**src/rtl/measure_position_multi_pkg.sv**
```systemverilog
// Shared types and helpers for the multi-channel centroid block.
// Holds the state encoding, width helper and default geometry.
package measure_position_multi_pkg;

  typedef enum logic [1:0] {
    ST_IDLE = 2'd0,
    ST_LOAD = 2'd1,
    ST_DIV  = 2'd2,
    ST_DONE = 2'd3
  } state_e;

  localparam int DEF_INPUT_WIDTH  = 11;
  localparam int DEF_NUM_CH       = 4;
  localparam int DEF_FRAME_X_MAX  = 640;
  localparam int DEF_FRAME_Y_MAX  = 480;
  localparam int DEF_COUNT_THRESH = 40;

  function automatic int clog2(input int v);
    int r;
    r = 0;
    for (int t = v - 1; t > 0; t = t >> 1)
      r = r + 1;
    return r;
  endfunction

endpackage

```
**src/rtl/measure_position_multi_seq_divider.sv**
```systemverilog
// Restoring divider: one quotient bit per cycle, SUM_W cycles.
// quotient_o/done_o reflect the step completing on the current edge.
module measure_position_multi_seq_divider
  import measure_position_multi_pkg::*;
#(
  parameter int SUM_W   = 30,
  parameter int COUNT_W = 19,
  parameter int Q_W     = 11
) (
  input  logic               clk,
  input  logic               aresetn,
  input  logic               clr_i,
  input  logic               start_i,
  input  logic [SUM_W-1:0]   dividend_i,
  input  logic [COUNT_W-1:0] divisor_i,
  output logic [Q_W-1:0]     quotient_o,
  output logic               done_o
);

  localparam int CNT_W = clog2(SUM_W + 1);

  logic               act_q;
  logic [CNT_W-1:0]   cnt_q;
  logic [COUNT_W-1:0] rem_q;
  logic [COUNT_W-1:0] dvs_q;
  logic [SUM_W-1:0]   quo_q;

  logic [COUNT_W:0]   shf;
  logic               ge;
  logic [COUNT_W-1:0] rem_d;
  logic [SUM_W-1:0]   quo_d;

  always_comb begin
    shf = {rem_q, quo_q[SUM_W-1]};
    ge  = shf >= {1'b0, dvs_q};
    if (ge) begin
      rem_d = COUNT_W'(shf - {1'b0, dvs_q});
      quo_d = {quo_q[SUM_W-2:0], 1'b1};
    end else begin
      rem_d = shf[COUNT_W-1:0];
      quo_d = {quo_q[SUM_W-2:0], 1'b0};
    end
  end

  always_ff @(posedge clk or negedge aresetn) begin
    if (!aresetn) begin
      act_q <= 1'b0;
      cnt_q <= '0;
      rem_q <= '0;
      dvs_q <= '0;
      quo_q <= '0;
    end else if (clr_i) begin
      act_q <= 1'b0;
      cnt_q <= '0;
      rem_q <= '0;
      dvs_q <= '0;
      quo_q <= '0;
    end else if (start_i) begin
      act_q <= 1'b1;
      cnt_q <= CNT_W'(SUM_W);
      rem_q <= '0;
      dvs_q <= divisor_i;
      quo_q <= dividend_i;
    end else if (act_q) begin
      rem_q <= rem_d;
      quo_q <= quo_d;
      cnt_q <= cnt_q - CNT_W'(1);
      if (cnt_q == CNT_W'(1))
        act_q <= 1'b0;
    end
  end

  assign done_o     = act_q && (cnt_q == CNT_W'(1));
  assign quotient_o = quo_d[Q_W-1:0];

endmodule

```
**src/rtl/measure_position_multi.sv**
```systemverilog
// Per-channel pixel count / coordinate sums over a frame, then
// centroids through a pair of shared sequential dividers.
module measure_position_multi
  import measure_position_multi_pkg::*;
#(
  parameter int INPUT_WIDTH  = DEF_INPUT_WIDTH,
  parameter int NUM_CH       = DEF_NUM_CH,
  parameter int FRAME_X_MAX  = DEF_FRAME_X_MAX,
  parameter int FRAME_Y_MAX  = DEF_FRAME_Y_MAX,
  parameter int COUNT_THRESH = DEF_COUNT_THRESH
) (
  input  logic                          clk,
  input  logic                          aresetn,
  input  logic                          enable,
  input  logic                          pix_valid,
  input  logic [INPUT_WIDTH-1:0]        vga_x,
  input  logic [INPUT_WIDTH-1:0]        vga_y,
  input  logic [NUM_CH-1:0]             mask,
  output logic [NUM_CH*INPUT_WIDTH-1:0] x_position,
  output logic [NUM_CH*INPUT_WIDTH-1:0] y_position,
  output logic [NUM_CH-1:0]             obj_found,
  output logic                          xy_valid,
  output logic                          busy,
  output logic                          overrun
);

  localparam int COUNT_W =
    clog2((FRAME_X_MAX + 1) * (FRAME_Y_MAX + 1) + 1);
  localparam int SUM_W = INPUT_WIDTH + COUNT_W;
  localparam int CH_W  = (NUM_CH > 1) ? clog2(NUM_CH) : 1;
  localparam int PAD_W = SUM_W - INPUT_WIDTH;
  localparam logic [CH_W-1:0] LAST_CH = CH_W'(NUM_CH - 1);

  logic [COUNT_W-1:0] cnt_q    [NUM_CH];
  logic [SUM_W-1:0]   xs_q     [NUM_CH];
  logic [SUM_W-1:0]   ys_q     [NUM_CH];
  logic [COUNT_W-1:0] sn_cnt_q [NUM_CH];
  logic [SUM_W-1:0]   sn_xs_q  [NUM_CH];
  logic [SUM_W-1:0]   sn_ys_q  [NUM_CH];

  logic [INPUT_WIDTH-1:0] rx_q [NUM_CH];
  logic [INPUT_WIDTH-1:0] ry_q [NUM_CH];
  logic [NUM_CH-1:0]      rf_q;

  logic [NUM_CH*INPUT_WIDTH-1:0] xpos_q;
  logic [NUM_CH*INPUT_WIDTH-1:0] ypos_q;
  logic [NUM_CH-1:0]             found_q;
  logic                          ovr_q;

  state_e          st_q, st_d;
  logic [CH_W-1:0] ch_q, ch_d;

  logic fe, busy_w, take;
  logic start, stage, commit;
  logic xdone, ydone, div_done;
  logic [INPUT_WIDTH-1:0] qx, qy;
  logic cur_f;
  logic [INPUT_WIDTH-1:0] cur_x, cur_y;

  assign fe = pix_valid
           && (vga_x == INPUT_WIDTH'(FRAME_X_MAX))
           && (vga_y == INPUT_WIDTH'(FRAME_Y_MAX));
  assign busy_w = (st_q == ST_LOAD) || (st_q == ST_DIV);
  assign take   = enable && fe && !busy_w;

  // Live accumulators restart on every frame end, busy or not.
  always_ff @(posedge clk or negedge aresetn) begin
    if (!aresetn) begin
      for (int c = 0; c < NUM_CH; c++) begin
        cnt_q[c] <= '0;
        xs_q[c]  <= '0;
        ys_q[c]  <= '0;
      end
    end else if (!enable || fe) begin
      for (int c = 0; c < NUM_CH; c++) begin
        cnt_q[c] <= '0;
        xs_q[c]  <= '0;
        ys_q[c]  <= '0;
      end
    end else if (pix_valid) begin
      for (int c = 0; c < NUM_CH; c++) begin
        if (mask[c]) begin
          cnt_q[c] <= cnt_q[c] + COUNT_W'(1);
          xs_q[c]  <= xs_q[c] + {{PAD_W{1'b0}}, vga_x};
          ys_q[c]  <= ys_q[c] + {{PAD_W{1'b0}}, vga_y};
        end
      end
    end
  end

  always_ff @(posedge clk or negedge aresetn) begin
    if (!aresetn) begin
      for (int c = 0; c < NUM_CH; c++) begin
        sn_cnt_q[c] <= '0;
        sn_xs_q[c]  <= '0;
        sn_ys_q[c]  <= '0;
      end
    end else if (!enable) begin
      for (int c = 0; c < NUM_CH; c++) begin
        sn_cnt_q[c] <= '0;
        sn_xs_q[c]  <= '0;
        sn_ys_q[c]  <= '0;
      end
    end else if (take) begin
      for (int c = 0; c < NUM_CH; c++) begin
        sn_cnt_q[c] <= cnt_q[c];
        sn_xs_q[c]  <= xs_q[c];
        sn_ys_q[c]  <= ys_q[c];
      end
    end
  end

  always_comb begin
    st_d   = st_q;
    ch_d   = ch_q;
    start  = 1'b0;
    stage  = 1'b0;
    commit = 1'b0;
    unique case (st_q)
      ST_IDLE: begin
        if (take) begin
          st_d = ST_LOAD;
          ch_d = '0;
        end
      end
      ST_LOAD: begin
        start = 1'b1;
        st_d  = ST_DIV;
      end
      ST_DIV: begin
        if (div_done) begin
          stage = 1'b1;
          if (ch_q == LAST_CH) begin
            commit = 1'b1;
            st_d   = ST_DONE;
          end else begin
            ch_d = ch_q + CH_W'(1);
            st_d = ST_LOAD;
          end
        end
      end
      ST_DONE: begin
        st_d = take ? ST_LOAD : ST_IDLE;
        ch_d = '0;
      end
      default: st_d = ST_IDLE;
    endcase
  end

  always_ff @(posedge clk or negedge aresetn) begin
    if (!aresetn) begin
      st_q <= ST_IDLE;
      ch_q <= '0;
    end else if (!enable) begin
      st_q <= ST_IDLE;
      ch_q <= '0;
    end else begin
      st_q <= st_d;
      ch_q <= ch_d;
    end
  end

  measure_position_multi_seq_divider #(
    .SUM_W(SUM_W), .COUNT_W(COUNT_W), .Q_W(INPUT_WIDTH)
  ) u_div_x (
    .clk(clk), .aresetn(aresetn), .clr_i(!enable),
    .start_i(start),
    .dividend_i(sn_xs_q[ch_q]),
    .divisor_i(sn_cnt_q[ch_q]),
    .quotient_o(qx), .done_o(xdone)
  );

  measure_position_multi_seq_divider #(
    .SUM_W(SUM_W), .COUNT_W(COUNT_W), .Q_W(INPUT_WIDTH)
  ) u_div_y (
    .clk(clk), .aresetn(aresetn), .clr_i(!enable),
    .start_i(start),
    .dividend_i(sn_ys_q[ch_q]),
    .divisor_i(sn_cnt_q[ch_q]),
    .quotient_o(qy), .done_o(ydone)
  );

  assign div_done = xdone && ydone;

  // Below-threshold channels report the all-ones "no object" code.
  assign cur_f = sn_cnt_q[ch_q] >= COUNT_W'(COUNT_THRESH);
  assign cur_x = cur_f ? qx : '1;
  assign cur_y = cur_f ? qy : '1;

  always_ff @(posedge clk or negedge aresetn) begin
    if (!aresetn) begin
      for (int c = 0; c < NUM_CH; c++) begin
        rx_q[c] <= '0;
        ry_q[c] <= '0;
      end
      rf_q <= '0;
    end else if (!enable) begin
      for (int c = 0; c < NUM_CH; c++) begin
        rx_q[c] <= '0;
        ry_q[c] <= '0;
      end
      rf_q <= '0;
    end else if (stage) begin
      rx_q[ch_q] <= cur_x;
      ry_q[ch_q] <= cur_y;
      rf_q[ch_q] <= cur_f;
    end
  end

  // Last channel bypasses staging so all channels land together.
  always_ff @(posedge clk or negedge aresetn) begin
    if (!aresetn) begin
      xpos_q  <= '0;
      ypos_q  <= '0;
      found_q <= '0;
    end else if (!enable) begin
      xpos_q  <= '0;
      ypos_q  <= '0;
      found_q <= '0;
    end else if (commit) begin
      for (int c = 0; c < NUM_CH; c++) begin
        if (CH_W'(c) == ch_q) begin
          xpos_q[c*INPUT_WIDTH +: INPUT_WIDTH] <= cur_x;
          ypos_q[c*INPUT_WIDTH +: INPUT_WIDTH] <= cur_y;
          found_q[c] <= cur_f;
        end else begin
          xpos_q[c*INPUT_WIDTH +: INPUT_WIDTH] <= rx_q[c];
          ypos_q[c*INPUT_WIDTH +: INPUT_WIDTH] <= ry_q[c];
          found_q[c] <= rf_q[c];
        end
      end
    end
  end

  always_ff @(posedge clk or negedge aresetn) begin
    if (!aresetn)
      ovr_q <= 1'b0;
    else
      ovr_q <= enable && fe && busy_w;
  end

  assign x_position = xpos_q;
  assign y_position = ypos_q;
  assign obj_found  = found_q;
  assign xy_valid   = (st_q == ST_DONE);
  assign busy       = busy_w;
  assign overrun    = ovr_q;

endmodule
```
**config.mk**
```make
export PLATFORM = ihp-sg13g2
export DESIGN_NAME = measure_position_multi
export DESIGN_NICKNAME = d
export VERILOG_FILES = /design/src/rtl/measure_position_multi_pkg.sv /design/src/rtl/measure_position_multi_seq_divider.sv /design/src/rtl/measure_position_multi.sv
export SDC_FILE = /design/constraint.sdc
export NUM_CORES = 2
export LEC_CHECK = 0
export BUFFER_PORTS_ARGS = -buffer_cell sg13g2_buf_2
export CAP_MARGIN = 20
export CORE_MARGIN = 20
export CORE_UTILIZATION = 51
export CTS_BUF_LIST = sg13g2_buf_4
export CTS_CLUSTER_SIZE = 7
export DETAILED_ROUTE_END_ITERATION = 10
export PLACE_DENSITY = 0.84
export SETUP_SLACK_MARGIN = 0.05
export SLEW_MARGIN = 20
export SYNTH_ARGS = -nofsm -noshare
export SYNTH_HDL_FRONTEND = slang
export SYNTH_SLANG_ARGS = --single-unit
```
**constraint.sdc**
```tcl
create_clock -name clk -period 1.8 [get_ports clk]
set_input_delay 0.09 -clock clk [delete_from_list [all_inputs] [get_ports clk]]
set_output_delay 0.09 -clock clk [all_outputs]
set_load 0.02 [all_outputs]
```
==> impl_metrics.yaml <==
grt:
  overflow: 0
  antenna_found_initial: 1
  grt_max_degree: 17
  grt_pass1_wl_um: 290000
  grt_pass1_vias: 41354
  track_usage: 0.113
yosys:
  synthTopCellsByArea: "dfrbpq_1 (51%), o21ai_1 (6.2%), nor2_1 (5.3%)"
  yosysTopAreaCell: "dfrbpq_1"
  yosysTopAreaCellShare: 0.510
  synth.avg_cell_area_um2: 16.3
  synth_ff_type: "dfrbpq_1"
  seq_area_frac_synth: 0.510
  syn_inst: 5463
  syn_area_mm2: 0.0890
  ys_ff_latch: 927
  syn_nets: 5493
  ys_types: 40
  yosysWarningCount: 1
status:
  status: "finished with violations"
  violations: "max-fanout violations, negative setup slack"
critical_path:
  end_kind: "flop"
  crit_top_cell: "buf_8"
  cp_num_buf_inv: 6
  critPathMaxFanout: 8
  critPathKind: "flop to flop"
  path_cells: "a21o_1 -> a221oi_1 -> o21ai_1 -> buf_2 -> buf_8 -> a21oi_2 -> a221oi_1 -> buf_2 -> nor4_2 -> nor4_2 -> buf_8 -> nand3_1 -> buf_8 -> buf_1 -> nor2_2 -> xnor2_1 -> nor2_1"
  required_ns: 2.31
  max_stage_delay_ns: 0.21
  startpoint_type: "flop"
  critPathSlowestCell: "dfrbpq_2"
  r2r-start: "ys_q[90]$_DFFE_PN0P_"
  worstPathArrival_ns: 2.73
  path_delay_family: "buffers and inverters"
  crit_path_start: "ys_q[90]$_DFFE_PN0P_"
job:
  drv_cap: 0
sta:
  period_share: 1.24
  relSlewSlack: 0.848
  drv_slew: 0
  skew_ns: 0.0414
  fmax_mhz: 449
  setup-violations-final: 516
  final_hold_viol_count: 0
  drv_fanout: 1
  layout_min_cycle_time_ns: 2.23
  rsz0062_at_grt: "true"
  setup_ws_ns: -0.426
  worst_pin_slew_ns: 0.382
cells_and_area:
  final_nets: 6497
  layout_commonest_cell: "buf_1"
  final_cell_mix: "buf_1 (971), dfrbpq_1 (914), o21ai_1 (605)"
  final_util: 0.595
  diodes: 0
  drive_gt1_frac: 0.140
  instances_no_fill: 6550
  syn_to_final_growth_pct: 15.0
route:
  routed.top_layer: "Metal5"
  wl_per_cell_um: 29.3
  final_antenna_net_count: 0
  num_vias: 42756
  metal2Wirelength_um: 97600
  dr_wl_metal4_um: 14200
  avgViaCountPerCell: 6.53
  drt_first_pass_iters: 5
  initialDrtViolationCount: 3255
  wl_metal3_um: 79700
  drc: 0
  wirelength_um: 192000
floorplan:
  coreArea_mm2: 0.172
  die_h_um: 458
  dieWidth_um: 458
  die-area_mm2: 0.210
  io_pins: 125
  start_util: 0.518
  rows: 109
  nWellTaps: 0
clocking:
  clk_latency_ns: 0.63
  clock_tree.buffer_depth: 4
  cts_tree: "built"
  clock_sink_count: 927
  cts_buffers: 205
  cts_root_buffer: "buf_4"
  htreeDepth: 5
  clk_pin_slew_ns: 0.05
min_path:
  hp-class: "primary input to flop"
  worstHoldStart: "vga_y[1]"
power_and_ir_drop:
  power.density_mw_per_mm2: 396
  leakage_nw: 5060
  ir_worst_vdd_v: 0.0161
placed_design:
  place.gp.congestion: 0.505
  dpl.hpwl_um: 136000
  port_buffers: 124
  placed_cells: 5974
==> kinds of logic after synthesis <==
group                     share of synthesized area
AOI/OAI and AO/OA                            0.0914
and+or+nand+nor                               0.191
DFF                                           0.510
buffers and inverters                        0.0894
xor gates and xnor gates                     0.0692
muxes                                        0.0483
==> final timing paths <==
path	to	slack [ns]	cells past startpoint
worst max-delay path	ys_q[114]$_DFFE_PN0P_	-0.43	17
worst min-delay path	ys_q[62]$_DFFE_PN0P_	0.08	8
worst max register to register	ys_q[114]$_DFFE_PN0P_	-0.43	17
worst min register to register	y_position[30]$_DFFE_PN0P_	0.29	2
max in group asynchronous	sn_ys_q[3]$_DFFE_PN0P_	0.77	6
min in group asynchronous	xs_q[5]$_DFFE_PN0P_	0.26	3
==> per-layer routing <==
layer,vias to the layer above,GRT usage
Metal2,19868,0.286
Metal3,2057,0.170
Metal1,20787,-
Metal4,44,0.00990
Metal5,-,0
==> registers in the layout, summed over array words and instances, names as in the netlist, 2 cells and up <==
| register | flops |
|---|---|
| ch_q | 2 |
| cnt_q | 76 |
| obj_found | 4 |
| rf_q | 3 |
| rx_q | 33 |
| ry_q | 33 |
| sn_cnt_q | 76 |
| sn_xs_q | 120 |
| sn_ys_q | 120 |
| st_q | 2 |
| u_div_x.cnt_q | 5 |
| u_div_x.dvs_q | 19 |
| u_div_x.quo_q | 30 |
| u_div_x.rem_q | 19 |
| u_div_y.cnt_q | 5 |
| u_div_y.quo_q | 30 |
| u_div_y.rem_q | 19 |
| x_position | 44 |
| xs_q | 120 |
| y_position | 44 |
| ys_q | 120 |
==> final cells by class <==
| class | instances | area (um^2) |
|---|---|---|
| Fill cell | 8112 | 69600 |
| Sequential cell | 927 | 45400 |
| Multi-Input combinational cell | 3438 | 36600 |
| Timing Repair Buffer | 1483 | 14500 |
| Clock buffer | 209 | 3030 |
| Inverter | 412 | 2240 |
| Clock inverter | 81 | 484 |
==> worst min-delay path, cell delays in order <==
cell     delay [ns]
buf_2          0.08
and3_1         0.13
buf_1          0.07
a21oi_1        0.04
nand2_1        0.04
a21oi_1        0.07
xnor2_1        0.10
nor2_1         0.04
==> cells in the mapped netlist (27+ instances only) <==
cell type,n
a21o_1,49
a21oi_1,149
a221oi_1,35
and2_1,73
and3_1,34
buf_1,504
buf_2,139
buf_4,27
dfrbpq_1,927
inv_1,411
mux2_1,71
mux4_1,79
nand2_1,440
nand2b_1,38
nand3_1,411
nand4_1,73
nor2_1,647
nor2b_1,31
nor3_1,127
o21ai_1,605
xnor2_1,243
xor2_1,181
==> through the flow <==
stage / TNS (ns) / power (mW) / hold WS (ns) / instance area (um^2) / worst slack (ns)
floorplan: -4.88 / 29.9 / 0.187 / 89400 / -0.164
finish: -87.73 / 40.5 / 0.0782 / 102000 / -0.426
detailed placement: -101.06 / 30.9 / 0.276 / 94700 / -0.425
global placement: -47.15 / 30.9 / 0.271 / 94700 / -0.335
CTS: -25.34 / 40.3 / 0.0187 / 102000 / -0.252
global route: -113.03 / 41.5 / 0.000864 / 102000 / -0.533
==> power breakdown <==
part / total, mW / switching [mW] / internal [mW]
combinational: 2.66 / 1.55 / 1.12
clock: 9.65 / 5.20 / 4.44
sequential: 28.2 / 0.160 / 28.1
total: 40.5 / 6.91 / 33.6
==> timing repair <==
item,CTS,global route
resized for setup,155,133
hold buffers,40,3
setup buffers,250,105
endpoints found under the setup margin,305,638
hold endpoints to repair,118,5
pin swaps,190,170
Note: power is estimated with default switching activity, not from simulation.
